## config.mk

```make
export PLATFORM = ihp-sg13g2
export DESIGN_NAME = serial_pattern_tx_flat
export DESIGN_NICKNAME = d
export VERILOG_FILES = /design/src/rtl/serial_pattern_tx_pkg.sv /design/src/rtl/serial_pattern_tx_if.sv /design/src/rtl/serial_pattern_tx_shift_reg.sv /design/src/rtl/serial_pattern_tx.sv /design/src/flat_wrapper.sv
export SDC_FILE = /design/constraint.sdc
export NUM_CORES = 1
export LEC_CHECK = 0
export ABC_AREA = 0
export ABC_CLOCK_PERIOD_IN_PS = 800
export BUFFER_PORTS_ARGS = -buffer_cell sg13g2_buf_2
export CAP_MARGIN = 0
export CORE_AREA = 20 20 83 86
export CTS_BUF_LIST = sg13g2_buf_4 sg13g2_buf_8 sg13g2_buf_16
export DETAILED_ROUTE_END_ITERATION = 6
export DIE_AREA = 0 0 103 106
export GPL_TIMING_DRIVEN = 0
export PLACE_DENSITY = 0.65
export SETUP_SLACK_MARGIN = 0.5
export SLEW_MARGIN = 20
export SYNTH_ARGS = -nofsm -noshare
export SYNTH_HDL_FRONTEND = slang
export SYNTH_SLANG_ARGS = --single-unit
```

## constraint.sdc

```tcl
create_clock -name clk -period 0.8 [get_ports clk]
set_input_delay 0.04 -clock clk [delete_from_list [all_inputs] [get_ports clk]]
set_output_delay 0.04 -clock clk [all_outputs]
set_load 0.02 [all_outputs]
```

## src/rtl/serial_pattern_tx_pkg.sv

```systemverilog
// Shared FSM state encoding for serial_pattern_tx.
// ST_PARITY only exists when SERIAL_TX_PARITY_EN is defined.
package serial_pattern_tx_pkg;

    localparam int unsigned STATE_W = 2;

    typedef enum logic [STATE_W-1:0] {
        ST_IDLE   = 2'd0,
        ST_SHIFT  = 2'd1,
`ifdef SERIAL_TX_PARITY_EN
        ST_PARITY = 2'd3,
`endif
        ST_DONE   = 2'd2
    } state_t;

endpackage

```

## src/rtl/serial_pattern_tx_if.sv

```systemverilog
// Load/ready word handshake plus serial x stream of serial_pattern_tx.
interface serial_pattern_tx_if #(
    parameter int unsigned WIDTH = 8
);
    logic [WIDTH-1:0] data_in;
    logic             load;
    logic             ready;
    logic             x_out;
    logic             x_valid;
    logic             done;

    modport master (
        output data_in, load,
        input  ready, x_out, x_valid, done
    );

    modport slave (
        input  data_in, load,
        output ready, x_out, x_valid, done
    );
endinterface

```

## src/rtl/serial_pattern_tx_shift_reg.sv

```systemverilog
// Loadable WIDTH-bit shift register; head is the next bit to transmit.
module tx_shift_reg #(
    parameter int unsigned WIDTH     = 8,
    parameter bit          MSB_FIRST = 1'b1
) (
    input  logic             clk,
    input  logic             rst,
    input  logic             load_en,
    input  logic             shift_en,
    input  logic [WIDTH-1:0] data_in,
    output logic             head
);

    logic [WIDTH-1:0] q;

    always_ff @(posedge clk or negedge rst) begin
        if (!rst) begin
            q <= '0;
        end else if (load_en) begin
            q <= data_in;
        end else if (shift_en) begin
            if (MSB_FIRST) begin
                q <= {q[WIDTH-2:0], 1'b0};
            end else begin
                q <= {1'b0, q[WIDTH-1:1]};
            end
        end
    end

    assign head = MSB_FIRST ? q[WIDTH-1] : q[0];

endmodule

```

## src/rtl/serial_pattern_tx.sv

```systemverilog
// Parallel-to-serial pattern transmitter feeding the detector's x input.
// Define SERIAL_TX_PARITY_EN to append an even-parity bit after each word.
module serial_pattern_tx
    import serial_pattern_tx_pkg::*;
#(
    parameter int unsigned WIDTH     = 8,
    parameter bit          MSB_FIRST = 1'b1
) (
    input  logic                clk,
    input  logic                rst,
    serial_pattern_tx_if.slave  bus
);

    localparam int unsigned CNT_W = $clog2(WIDTH + 1);

    state_t           state;
    state_t           state_nxt;
    logic [CNT_W-1:0] cnt;
    logic             accept;
    logic             last_bit;
    logic             head;
    logic             ready;
    logic             x_valid;
    logic             x_out;
    logic             done;

    assign accept   = (state == ST_IDLE) && bus.load;
    assign last_bit = (cnt == CNT_W'(WIDTH - 1));

    tx_shift_reg #(
        .WIDTH     (WIDTH),
        .MSB_FIRST (MSB_FIRST)
    ) u_shift (
        .clk      (clk),
        .rst      (rst),
        .load_en  (accept),
        .shift_en (state == ST_SHIFT),
        .data_in  (bus.data_in),
        .head     (head)
    );

    always_ff @(posedge clk or negedge rst) begin
        if (!rst) begin
            state <= ST_IDLE;
        end else begin
            state <= state_nxt;
        end
    end

    // cnt holds the index of the bit currently on x_out while in SHIFT
    always_ff @(posedge clk or negedge rst) begin
        if (!rst) begin
            cnt <= '0;
        end else if (accept) begin
            cnt <= '0;
        end else if (state == ST_SHIFT) begin
            cnt <= cnt + CNT_W'(1);
        end
    end

`ifdef SERIAL_TX_PARITY_EN
    logic parity_q;

    always_ff @(posedge clk or negedge rst) begin
        if (!rst) begin
            parity_q <= 1'b0;
        end else if (accept) begin
            parity_q <= ^bus.data_in;
        end
    end
`endif

    // Outputs decode only registered state, so inputs never reach them combinationally
    always_comb begin
        state_nxt = state;
        ready     = 1'b0;
        x_valid   = 1'b0;
        x_out     = 1'b0;
        done      = 1'b0;
        case (state)
            ST_IDLE: begin
                ready = 1'b1;
                if (bus.load) begin
                    state_nxt = ST_SHIFT;
                end
            end
            ST_SHIFT: begin
                x_valid = 1'b1;
                x_out   = head;
                if (last_bit) begin
`ifdef SERIAL_TX_PARITY_EN
                    state_nxt = ST_PARITY;
`else
                    state_nxt = ST_DONE;
`endif
                end
            end
`ifdef SERIAL_TX_PARITY_EN
            ST_PARITY: begin
                x_valid   = 1'b1;
                x_out     = parity_q;
                state_nxt = ST_DONE;
            end
`endif
            ST_DONE: begin
                done      = 1'b1;
                state_nxt = ST_IDLE;
            end
            default: begin
                state_nxt = ST_IDLE;
            end
        endcase
    end

    assign bus.ready   = ready;
    assign bus.x_valid = x_valid;
    assign bus.x_out   = x_out;
    assign bus.done    = done;

endmodule

```

## src/flat_wrapper.sv

```systemverilog
// flat-port wrapper written by rule: the top's interface ports become plain ports
module serial_pattern_tx_flat import serial_pattern_tx_pkg::*;
#(
    parameter int unsigned WIDTH     = 8,
    parameter bit          MSB_FIRST = 1'b1
)
  (clk, rst, bus_data_in, bus_load, bus_ready, bus_x_out, bus_x_valid, bus_done);
  serial_pattern_tx_if #(.WIDTH(WIDTH)) bus_i ();
  input  logic clk;
  input  logic rst;
  input wire logic [$bits(bus_i.data_in)-1:0] bus_data_in;
  input wire logic [$bits(bus_i.load)-1:0] bus_load;
  output wire logic [$bits(bus_i.ready)-1:0] bus_ready;
  output wire logic [$bits(bus_i.x_out)-1:0] bus_x_out;
  output wire logic [$bits(bus_i.x_valid)-1:0] bus_x_valid;
  output wire logic [$bits(bus_i.done)-1:0] bus_done;
  assign bus_i.data_in = bus_data_in;
  assign bus_i.load = bus_load;
  assign bus_ready = bus_i.ready;
  assign bus_x_out = bus_i.x_out;
  assign bus_x_valid = bus_i.x_valid;
  assign bus_done = bus_i.done;
  serial_pattern_tx #(.WIDTH(WIDTH), .MSB_FIRST(MSB_FIRST)) u_core (.clk(clk), .rst(rst), .bus(bus_i));
endmodule
```

After elaboration in Yosys (flattened, before gate mapping)
Index checks and enable logic that the tools add are counted.
{"block": "word_totals", "ff_bits": 14, "word_cells": 24, "in_bits": 11}
{"block": "op_classes", "n_reduce_logical": 4, "muxes": 11, "n_addsub": 1, "eq_ne": 5}
{"cell": "8-bit two-way mux", "count": 2}
{"cell": "4-bit two-way mux", "count": 2}
{"cell": "4-bit by 1-bit adder with 4-bit output, second input constant", "count": 1}
{"cell": "4-bit by 3-bit equality test with 1-bit output, second input constant", "count": 1}
{"cell": "1-bit two-way mux", "count": 4}
{"cell": "2-bit two-way mux", "count": 2}
{"cell": "2-bit case mux with 2 select lines", "count": 1}
{"cell": "2-bit by 1-bit equality test with 1-bit output, second input constant", "count": 1}
{"cell": "2-bit equality test, second input constant", "count": 1}
{"cell": "2-bit zero test", "count": 1}
{"cell": "2-bit by 1-bit != test with 1-bit output, second input constant", "count": 1}
{"cell": "2-bit != test, second input constant", "count": 1}
{"cell": "2-bit AND reduction", "count": 1}
{"cell": "2-bit nonzero test", "count": 1}
{"cell": "1-bit logical AND", "count": 1}

Logic depth before layout (Yosys ltp)
Gate-level depths: netlist of run 1.
{"block": "logic_depth", "word_depth": 3, "mapped_depth": 5}

Modules after synthesis
A second synthesis of run 1 with hierarchy kept.
{"block": "hier_totals", "cells_unflattened": 57, "area_unflattened_um2": 1261.0}
{"module": "tx_shift_reg", "area_each_um2": 731.2, "instances": 1, "cells_per_inst": 27}
{"module": "serial_pattern_tx", "area_each_um2": 529.8, "instances": 1, "cells_per_inst": 30}

Worst setup path before layout of run 1
Ideal clock, no wire load.
{"block": "synth_path", "kind": "register to register", "start": "register u_core.state[1]", "end": "register u_core.u_shift.q[6]", "stages_incl_launch_ff": 6, "t_arrival_ps": 584, "synth_period_minus_slack_ps": 712, "path_buffers": 1, "setup_time_ps": 128, "path_slack_ps": 88, "t_required_ps": 672, "cell_sequence": "dfrbpq_1 -> buf_8 -> nand2b_2 -> inv_2 -> a22oi_1 -> o21ai_1"}
{"block": "synth_between", "elab_chain_cells": 3}
{"item": "start, declared", "line_no": "serial_pattern_tx.sv:16", "text": "state_t state;"}
{"item": "start signal, assigned", "line_no": "serial_pattern_tx.sv:46", "text": "state <= state_nxt;"}
{"item": "2-bit zero test", "line_no": "serial_pattern_tx.sv:27", "text": "assign accept = (state == ST_IDLE) && bus.load;"}
{"item": "1-bit logical AND", "line_no": "serial_pattern_tx.sv:27"}
{"item": "8-bit two-way mux or 2-bit nonzero test (tied branches)"}
{"item": "end signal, assigned", "line_no": "serial_pattern_tx_shift_reg.sv:20", "text": "q <= data_in;"}
{"item": "end signal, assigned", "line_no": "serial_pattern_tx_shift_reg.sv:23", "text": "q <= {q[WIDTH-2:0], 1'b0};"}
{"item": "end signal, assigned", "line_no": "serial_pattern_tx_shift_reg.sv:25", "text": "q <= {1'b0, q[WIDTH-1:1]};"}
{"item": "end, declared", "line_no": "serial_pattern_tx_shift_reg.sv:14", "text": "logic [WIDTH-1:0] q;"}
Parallel ways exist; a longest one is shown, timed or not.
A chain may end at the register's enable or synchronous reset.

Final worst setup path of run 1
{"block": "layout_path", "start": "register u_core.state[1]", "end": "register u_core.cnt[1]"}
{"block": "layout_between", "elab_chain_cells": 3}
{"item": "2-bit zero test", "line_no": "serial_pattern_tx.sv:27"}
{"item": "1-bit logical AND", "line_no": "serial_pattern_tx.sv:27"}
{"item": "4-bit two-way mux or 2-bit nonzero test (tied branches)"}
{"item": "end signal, assigned", "line_no": "serial_pattern_tx.sv:57", "text": "cnt <= cnt + CNT_W'(1);"}
{"item": "end, declared", "line_no": "serial_pattern_tx.sv:18", "text": "logic [CNT_W-1:0] cnt;"}
Parallel ways exist; a longest one is shown, timed or not.

==> key figures, run 1 <==
Synthesis
  – Seq/Total Area, Yosys: 0.553
  – Post-Synthesis Cells: 70
  – Mapped Area: 1240 µm²
  – Netlist cell types: 21
  – Syn_nets: roughly 80
  – Syn_area_per_cell: 17.7 µm²
  – Yosys Warn Count: 1
  – FF+latch count, synth: 14

STA
  – Fmax achieved: about 1.1 GHz
  – Max Clock Skew: slightly below 1 ps
  – Final Hold Vio Count: 0
  – RSZ-0062 raised after global routing: true
  – Final worst-path cycle share: 1.18
  – TNS Setup: -1530 ps
  – Slew margin rel.: 0.908
  – Max-slew violations: 0
  – Final Critical Period: around 940 ps
  – Worst Tran Pin Value: approximately 230 ps
  – Setup Viol. Count Final: 15
  – Worst Setup Slack, final: -143 ps
  – Max-fanout violation count: 0

Critical path
  – Worst setup path start: u_core.state[1]$_DFFE_PN0P_
  – WS Path Type: register to register
  – Crit end category: register
  – Reg2reg start: u_core.state[1]$_DFFE_PN0P_
  – CP startpoint kind: register
  – Crit Path Max Fanout: 4
  – CP arrival: approximately 990 ps
  – Data required, critical path: about 850 ps

Clock tree
  – CTS clock-pin slew for the worst setup and hold paths: 50 ps
  – CTS tree: done
  – CTS max path bufs: 2
  – Clock sinks: 14
  – CTS HTree Levels: 1
  – TritonCTS Buffers: 3
  – CTS Root Cell: buf_4
  – Clock Latency Late Sink: 170 ps

Placed design
  – IO Port Bufs: 14
  – GPL Wtd Cong: 0.487
  – Post-DP HPWL: 1.84 mm

Run status
  – Failing checks: negative setup slack
  – Outcome: finished with violations

Hold path
  – Worst hold path class: input port to register
  – Hold Crit Start: bus_data_in[5]

Power and ir drop
  – Sequential power share: 0.479
  – Switching power: around 0.83 mW
  – Clock power frac: 0.091
  – Pwr dens: 1650 nW/µm²
  – Sw Ratio: 0.269
  – Combinational Power Share: 0.430
  – Worst vdd ir: between 7000 and 8000 µV
  – Int Power: 2.26 mW
  – Leak: around 140 nW

Die
  – FP Rows: 16
  – Die Wd: about 100 µm
  – Die area: around 11000 µm²
  – Die H: roughly 110 µm
  – Core Area: 3770 µm²
  – I/O pin total: 15
  – # Taps: 0
  – Initial core utilization: 0.329

GRT
  – Initial antenna violation count: 0
  – Global route overflow: 0
  – Number of global-route vias before repair: 679
  – Pin count of the biggest net entering global routing: 9
  – Global-route wire length before repair: about 4.2 mm
  – GRT Overall Usage: 0.0346

Finish
  – Share of cells above drive strength 1: 0.417
  – Diode count: 0
  – Fill count: between 200 and 250
  – Multi-input gate area: between 500 and 600 µm²
  – Layout Utilization: 0.497
  – Syn-to-layout area delta: 51.2%
  – Final Net Count: about 120
  – Register Area: between 600 and 700 µm²

Routing
  – Antenna viol nets, final: 0
  – Total wire length: about 2.6 mm
  – DR iter-0 viols: 32
  – DR vias/cell: between 6 and 7
  – DR WL/cell: 24.3 µm
  – DRC errors left: 0
  – Total number of vias: approximately 700
  – DRT Pass-1 Iters: 4

Flow run
  – Max cap viols: 0
Yosys cell counts (all sizes together):
cell    number  share of area
mux2         1          0.015
nand3        2          0.015
nand3b       1          0.010
nand2b       1          0.012
o21ai       15           0.11
nand2        2          0.012
and2         1         0.0073
nor2b        3          0.025
a21oi        1         0.0073
buf          3          0.032
nor2         3          0.018
dfrbpq      14           0.55
inv          4          0.019
a22oi       15           0.13
or2          1         0.0073
nor3         3          0.028
final cells by class:
class | instances | area share
clock buffers | 3 | 0.0232
repair buffers | 35 | 0.288
multi-input cells | 49 | 0.278
inverters | 4 | 0.0145
plain buffers | 3 | 0.0300
flip-flops and latches | 14 | 0.367
power by group through the flow:
stage	logic, mW	registers [mW]	clock network [mW]
6_report	1.33	1.48	0.282
5_1_grt	1.45	1.51	0.307
4_1_cts	1.22	1.48	0.287
3_5_place_dp	0.753	1.48	0
3_3_place_gp	0.704	1.47	0
2_1_floorplan	0.536	1.45	0
metal layers:
layer	up-vias	global-route usage	wire (µm)
Metal3	20	0.0520	1110
Metal1	348	-	-
Metal5	-	0	0
Metal4	0	0	60
Metal2	318	0.0924	1450
layout by cell type, fill, tap and decap left out:
cell,n
a21oi_2,1
a22oi_1,15
and2_2,1
buf_1,7
buf_16,3
buf_2,16
buf_4,5
buf_8,10
dfrbpq_1,13
dfrbpq_2,1
inv_1,3
inv_4,1
mux2_1,1
nand2_1,2
nand2b_2,1
nand3_1,2
nand3b_1,1
nor2_1,1
nor2_2,2
nor2b_1,2
nor2b_2,1
nor3_2,3
o21ai_1,15
or2_1,1
state kept, by name (all words and copies together) (netlist names):
register / flops
u_core.u_shift.q: 8
u_core.cnt: 4
u_core.state: 2
stage by stage:
stage               cells  hold WS (ps)  total power, mW  setup slack (ps)  area (µm²)
finish                108          69.0             3.10              -143        1880
global route          108          78.8             3.26              -191        1880
CTS                   105          62.4             2.98              -148        1810
detailed placement     90           251             2.23              -256        1430
global placement       84           245             2.18              78.9        1380
floorplan              70           137             1.98               130        1260
cells by family after synthesis:
logic type	Yosys count	share of synthesized area
muxes	1	0.0146
and+or+nand+nor	17	0.133
AOI/OAI and AO/OA	31	0.248
buffers and inverters	7	0.0512
DFF	14	0.553
path summary, 6_finish.rpt:
kind                                                   end  slack, ps  cells after the start
min reg2reg                u_core.u_shift.q[0]$_DFFE_PN0P_        320                      2
max                              u_core.cnt[1]$_DFFE_PN0P_       -140                      9
max reg2reg                      u_core.cnt[1]$_DFFE_PN0P_       -140                      9
min in group asynchronous  u_core.u_shift.q[2]$_DFFE_PN0P_        200                      2
max in group asynchronous  u_core.u_shift.q[7]$_DFFE_PN0P_        530                      2
min                        u_core.u_shift.q[5]$_DFFE_PN0P_         70                      3
critical path, cell delays in order, from the launching register on:
cell and delay [ps]:
dfrbpq_1 190, buf_8 80, buf_16 70, buf_1 80
buf_8 80, buf_8 70, buf_16 70, nor2_2 50
a21oi_2 60, o21ai_1 80
what timing repair did:
item,4_1_cts,5_1_grt
setup buffers,12,3
endpoints found under the setup margin,26,18
hold buffers,0,0
gates resized for setup,29,5
pin swaps,4,4
cloned,0,0
Note: power is estimated with default switching activity, not from simulation.
==> run 2: changes to the inputs <==
Settings changed: CTS_BUF_LIST sg13g2_buf_4 sg13g2_buf_8 sg13g2_buf_16 to sg13g2_buf_8, SETUP_SLACK_MARGIN 0.5 to default.
==> run 2 against run 1 <==
Net effect: the run still ends with negative setup slack unresolved; combinational power is 17% lower; first-iteration DRC count is 50% higher; clock skew is 0.53 ps lower; global-route usage hardly changed; sequential share of layout area is 3.9 points higher; cell count is 4.6% lower; sequential cell count stayed put; sequential power hardly changed; via count is 0.73% lower; largest cell class unchanged; largest power group unchanged.
==> key figures, run 2 (same netlist as run 1, synthesis figures left out) <==
Clock tree
  – CTS Hold Bufs: 0 (unchanged)
  – CTS HTree Levels: 1 (unchanged)
  – Clock Latency Late Sink: 130 ps (-40 ps)
  – TritonCTS Buffers: 3 (unchanged)
  – CTS max path bufs: 2 (unchanged)
  – CTS Root Cell: buf_8
  – Clock sinks: 14 (unchanged)
  – CTS clock-pin slew for the worst setup and hold paths: 30 ps (-20 ps)
  – CTS tree: done

Critical path
  – R2r setup slk: -40 ps (+100 ps)
  – Crit end category: output pin
  – CP startpoint kind: register
  – CP arrival: 820 ps (-170 ps)
  – WS Path Type: register to output pin
  – Crit Path Max Fanout: 3 (-1)
  – RR Endpoint: u_core.u_shift.q[3]$_DFFE_PN0P_
  – Reg2reg start: u_core.state[1]$_DFFE_PN0P_
  – Data required, critical path: 760 ps (-90 ps)
  – Cells on worst reg2reg path: 7 (-2)

Finish
  – Layout Utilization: 0.451 (-0.0462)
  – Share of cells above drive strength 1: 0.359 (-0.0574)
  – Diode count: 0 (unchanged)
  – Final Net Count: 116 (-4.1%)
  – Biggest regs: u_core.u_shift.q (8), u_core.cnt (4), u_core.state (2)
  – Syn-to-layout area delta: 37.1%
  – Most flops, register: u_core.u_shift.q
  – Commonest cells after routing, fill and taps aside: buf_2 (15), o21ai_1 (15), a22oi_1 (15), dfrbpq_1 (12), buf_8 (11)
  – Final Cell Area: 1700 µm² (-9.3%)
  – Max FFs per register: 8 (unchanged)

GRT
  – GRT Overall Usage: 0.0341 (-0.000482)
  – Pin count of the biggest net entering global routing: 9 (unchanged)
  – Number of global-route vias before repair: 686 (+1.0%)
  – Initial antenna violation count: 0 (unchanged)
  – Global route overflow: 0 (unchanged)
  – Global-route wire length before repair: 4.20 mm (+0.50%)

STA
  – Slew margin rel.: 0.910 (+0.00188)
  – Worst hold slack: 125 ps (+56.0 ps)
  – TNS Setup: -351 ps (+1180 ps)
  – Final Hold Vio Count: 0 (unchanged)
  – Final worst-path cycle share: 1.07 (-0.106)
  – Max Clock Skew: 0.451 ps (-0.531 ps)
  – Worst Tran Pin Value: 226 ps (-4.72 ps)
  – Max-slew violations: 0 (unchanged)
  – Final Critical Period: 857 ps (-85.2 ps)
  – Fmax achieved: 1.17 GHz (+9.9%)
  – Setup Viol. Count Final: 12 (-3)
  – Worst Setup Slack, final: -57.4 ps (+85.2 ps)
  – Max-fanout violation count: 0 (unchanged)
  – RSZ-0062 raised after global routing: true

Routing
  – DRT Pass-1 Iters: 4 (unchanged)
  – DR iter-0 viols: 48 (+50%)
  – Total number of vias: 681 (-0.73%)
  – Antenna viol nets, final: 0 (unchanged)
  – Total wire length: 2.68 mm (+2.1%)
  – DRC errors left: 0 (unchanged)
  – DR vias/cell: 6.61 (+4.1%)
  – DR WL/cell: 26.0 µm (+7.0%)

Hold path
  – Worst hold path class: input port to register
  – Hold Crit Start: bus_data_in[4]
  – Hold path depth: 3 (unchanged)
  – WHS Endpoint: u_core.u_shift.q[4]$_DFFE_PN0P_

Die
  – Initial core utilization: 0.329 (unchanged)
  – Die area: 10900 µm² (unchanged)
  – # Taps: 0 (unchanged)
  – FP Rows: 16 (unchanged)
  – Core Area: 3770 µm² (unchanged)
  – Die H: 106 µm (unchanged)
  – Die Wd: 103 µm (unchanged)
  – I/O pin total: 15 (unchanged)

Run status
  – Outcome: finished with violations
  – Failing checks: negative setup slack

Placed design
  – DP Area: 1410 µm² (-1.1%)
  – IO Port Bufs: 14 (unchanged)
  – Post-DP HPWL: 1.89 mm (+2.7%)
  – GPL Wtd Cong: 0.461 (-5.3%)

Power and ir drop
  – Final Power: 3.03 mW (-2.1%)
  – Worst vdd ir: 23200 µV (+200%)
  – Leak: 144 nW (+5.6%)
  – Pwr dens: 1780 nW/µm² (+7.9%)

Flow run
  – Max cap viols: 0 (unchanged)
## run 2: metal layers
layer / GRT usage / wire length, µm / vias up
Metal1: - / - / 342
Metal4: 0.00138 / 94 / 0
Metal5: 0 / 0 / -
Metal2: 0.0966 / 1530 / 311
Metal3: 0.0464 / 1060 / 28
## run 2: worst max-delay path, cell delays in order (launching register included)
cell and delay [ps]:
dfrbpq_2 200, buf_8 80, nand2b_2 110, inv_2 50
buf_8 70, and2_1 100, buf_8 80
## run 2: final cells by class
cell class	instances	area (µm²)
multi-input cells	49	499
repair buffers	31	401
clock buffers	3	70.8
plain buffers	2	18.1
flip-flops and latches	14	689
fillers	218	2070
inverters	4	23.6
## run 2: how the worst max path moves through the flow
stage	startpoint	endpoint	cells after the start
final	u_core.state[1]$_DFFE_PN0P_	bus_x_out	6
after global routing	u_core.state[1]$_DFFE_PN0P_	bus_x_out	6
after CTS	u_core.state[1]$_DFFE_PN0P_	bus_x_out	6
after detailed placement	u_core.state[1]$_DFFE_PN0P_	u_core.u_shift.q[6]$_DFFE_PN0P_	7
after global placement	u_core.state[1]$_DFFE_PN0P_	u_core.u_shift.q[1]$_DFFE_PN0P_	5
after floorplan	u_core.state[1]$_DFFE_PN0P_	u_core.u_shift.q[6]$_DFFE_PN0P_	5
## run 2: power breakdown
part           switching (mW)  total (mW)  internal, mW
Combinational           0.492        1.10         0.610
Sequential              0.161        1.50          1.33
Clock                   0.157       0.434         0.277
Total                   0.810        3.03          2.22
## run 2: through the flow
step           setup slack (ps)  cells
6_report                  -57.4    103
2_1_floorplan              87.8     70
5_1_grt                   -97.4    103
3_5_place_dp               -236     90
3_3_place_gp               51.2     84
4_1_cts                   -46.1     97
## run 2: what timing repair did
item / CTS / global route
setup buffers: 6 / 6
resized for setup: 16 / 6
pin swaps: 0 / 1
endpoints found under the setup margin: 16 / 13
gates cloned: 0 / 0
==> run 3: changes to the inputs <==
Settings changed: ABC_CLOCK_PERIOD_IN_PS 800 to 900, PLACE_DENSITY 0.65 to 0.63.
Clock period 0.8 ns to 0.9 ns, I/O delays scaled along.
==> run 3 against run 2 <==
Net effect: sequential power shrank 12%; register-to-register slack better by 90 ps; die area did not move; utilization fell by 2.9 points; the flow now finishes without violations; setup slack better by 100 ps; worst hold slack better by 2.4 ps; first-iteration DRC count decreased by 38%; clock power shrank 13%; sequential share of layout area is 2.7 points higher; global-route usage shrank 0.28 points; cell area fell by 6.5%.
==> key figures, run 3 (same netlist as run 1, synthesis figures left out) <==
Run status
  – Outcome: complete, no violations

STA
  – Max Clock Skew: 0.404 ps (-0.0471 ps)
  – TNS Setup: 0 ps (+351 ps)
  – Max-slew violations: 0 (unchanged)
  – Worst hold slack: 127 ps (+2.42 ps)
  – Slew margin rel.: 0.908 (-0.00180)
  – Setup Viol. Count Final: 0 (-12)
  – Final Hold Vio Count: 0 (unchanged)
  – RSZ-0062 raised after global routing: false
  – Final worst-path cycle share: 0.952
  – Final Critical Period: ~860 ps
  – Worst Tran Pin Value: 230 ps (+4.52 ps)
  – Fmax achieved: between 1 and 1.5 GHz
  – Max-fanout violation count: 0 (unchanged)

Power and ir drop
  – Switching power: 0.658 mW (-19%)
  – Int Power: 1.86 mW (-16%)
  – Final Power: 2.52 mW (-17%)
  – Leak: 148 nW (+2.3%)
  – Worst vdd ir: 5700 µV (-75%)
  – Clock power frac: 0.150 (+0.007)
  – Sw Ratio: 0.261 (-0.00614)
  – Pwr dens: 1580 nW/µm² (-11%)
  – Sequential power share: 0.523 (+0.030)
  – Combinational Power Share: 0.327 (-0.036)

Routing
  – WL Metal2: 1.38 mm (-9.9%)
  – DRC errors left: 0 (unchanged)
  – DR WL Metal4: 35 µm (-63%)
  – DR iter-0 viols: 30 (-38%)
  – Antenna viol nets, final: 0 (unchanged)
  – DRT Pass-1 Iters: 4 (unchanged)
  – Metal3 routed wirelength: 963 µm (-8.8%)
  – Total wire length: 2.38 mm (-11%)
  – Total number of vias: 621 (-8.8%)
  – DR WL/cell: 24.5 µm (-5.9%)
  – DR vias/cell: 6.40 (-3.2%)

Finish
  – Commonest cells after routing, fill and taps aside: buf_2 (15), o21ai_1 (15), a22oi_1 (15), dfrbpq_1 (13), buf_1 (7)
  – Final Net Count: 110 (-5.2%)
  – Syn-to-layout area delta: 28.2%
  – Biggest regs: u_core.u_shift.q (8), u_core.cnt (4), u_core.state (2)
  – Diode count: 0 (unchanged)
  – Max FFs per register: 8 (unchanged)
  – Share of cells above drive strength 1: 0.289 (-0.0706)
  – Most flops, register: u_core.u_shift.q

Clock tree
  – CTS Hold Bufs: 0 (unchanged)
  – TritonCTS Buffers: 3 (unchanged)
  – CTS tree: done
  – CTS max path bufs: 2 (unchanged)
  – CTS Root Cell: buf_8
  – CTS clock-pin slew for the worst setup and hold paths: 30 ps (about the same)
  – CTS HTree Levels: 1 (unchanged)
  – Clock sinks: 14 (unchanged)
  – Clock Latency Late Sink: 130 ps (about the same)

Placed design
  – IO Port Bufs: 14 (unchanged)
  – GPL Wtd Cong: 0.471 (+2.0%)
  – Post-DP HPWL: 1.80 mm (-4.7%)

Die
  – Die area: 10900 µm² (unchanged)
  – # Taps: 0 (unchanged)
  – FP Rows: 16 (unchanged)
  – Core Area: 3770 µm² (unchanged)
  – Die H: 106 µm (unchanged)
  – I/O pin total: 15 (unchanged)
  – Die Wd: 103 µm (unchanged)
  – Initial core utilization: 0.329 (unchanged)

GRT
  – Metal4 Usage GRT: 0 (-0.00138)
  – Metal2 Use GR: 0.0869 (-0.00966)
  – Global route overflow: 0 (unchanged)
  – GRT Overall Usage: 0.0313 (-0.00279)
  – Initial antenna violation count: 0 (unchanged)
  – GRT Max-Usage Layer: Metal2
  – Global-route wire length before repair: 3.81 mm (-9.4%)
  – Pin count of the biggest net entering global routing: 9 (unchanged)
  – Number of global-route vias before repair: 615 (-10%)
  – Metal3 usage: 0.0448 (-0.00165)

Flow run
  – Max cap viols: 0 (unchanged)

Critical path
  – WS Path Type: register to output pin
  – CP startpoint kind: register
  – CP arrival: 810 ps (about the same)
  – Crit Path Max Fanout: 8 (+5)
  – Crit end category: output pin
  – Data required, critical path: 850 ps (+90 ps)

Hold path
  – Worst hold path class: input port to register
==> run 3: changes by cell type in the layout (fill, tap and decap cells not counted), sizes merged <==
| cell | previous run | this run |
|---|---|---|
| buf | 36 | 30 |
==> run 3: worst paths after layout <==
check	slack, ps	cells past startpoint	from	end
min	130	3	bus_data_in[4]	u_core.u_shift.q[4]$_DFFE_PN0P_
min in group asynchronous	290	2	rst	u_core.state[1]$_DFFE_PN0P_
max	40	6	u_core.state[1]$_DFFE_PN0P_	bus_x_out
min reg2reg	310	1	u_core.cnt[3]$_DFFE_PN0P_	u_core.state[1]$_DFFE_PN0P_
max in group asynchronous	540	2	rst	u_core.cnt[2]$_DFFE_PN0P_
max reg2reg	50	7	u_core.state[1]$_DFFE_PN0P_	u_core.u_shift.q[5]$_DFFE_PN0P_
==> run 3: critical path, cell delays in order, from the launching register on <==
cell and delay, ps:
dfrbpq_2 200, buf_16 80, nand2b_2 110, inv_2 50, buf_8 70, and2_1 100
buf_8 80
==> run 3: repair_timing <==
item                                    in CTS  in global routing
endpoints found under the setup margin      13                  6
hold endpoints to repair                     0                  0
gates resized for setup                     12                  1
setup buffers                                4                  1
==> run 3: per-stage QoR <==
step	utilization	instance area [µm²]	worst slack, ps	std cells
finish	0.422	1590	42.9	97
global route	0.422	1590	0.306	97
CTS	0.419	1580	14.3	96
detailed placement	0.374	1410	-130	90
global placement	0.363	1370	156	84
floorplan	-	1240	188	70
==> run 3: metal layers <==
layer,share of wire,vias to the layer above
Metal5,0,-
Metal2,0.58,280
Metal1,-,329
Metal4,0.015,0
Metal3,0.40,12
==> run 3: power by group through the flow <==
stage	clock network (mW)	registers (mW)	logic, mW
after global routing	0.406	1.34	0.902
after global placement	0	1.31	0.598
after CTS	0.386	1.32	0.813
after detailed placement	0	1.32	0.639
after floorplan	0	1.29	0.448
final	0.377	1.32	0.823
==> run 3: area by class of cell <==
| class | instances | area, µm² |
|---|---|---|
| Inverter | 4 | 23.6 |
| Timing Repair Buffer | 25 | 301 |
| Clock buffer | 3 | 70.8 |
| Fill cell | 228 | 2180 |
| Sequential cell | 14 | 688 |
| Multi-Input combinational cell | 49 | 492 |
| Buffer | 2 | 16.3 |
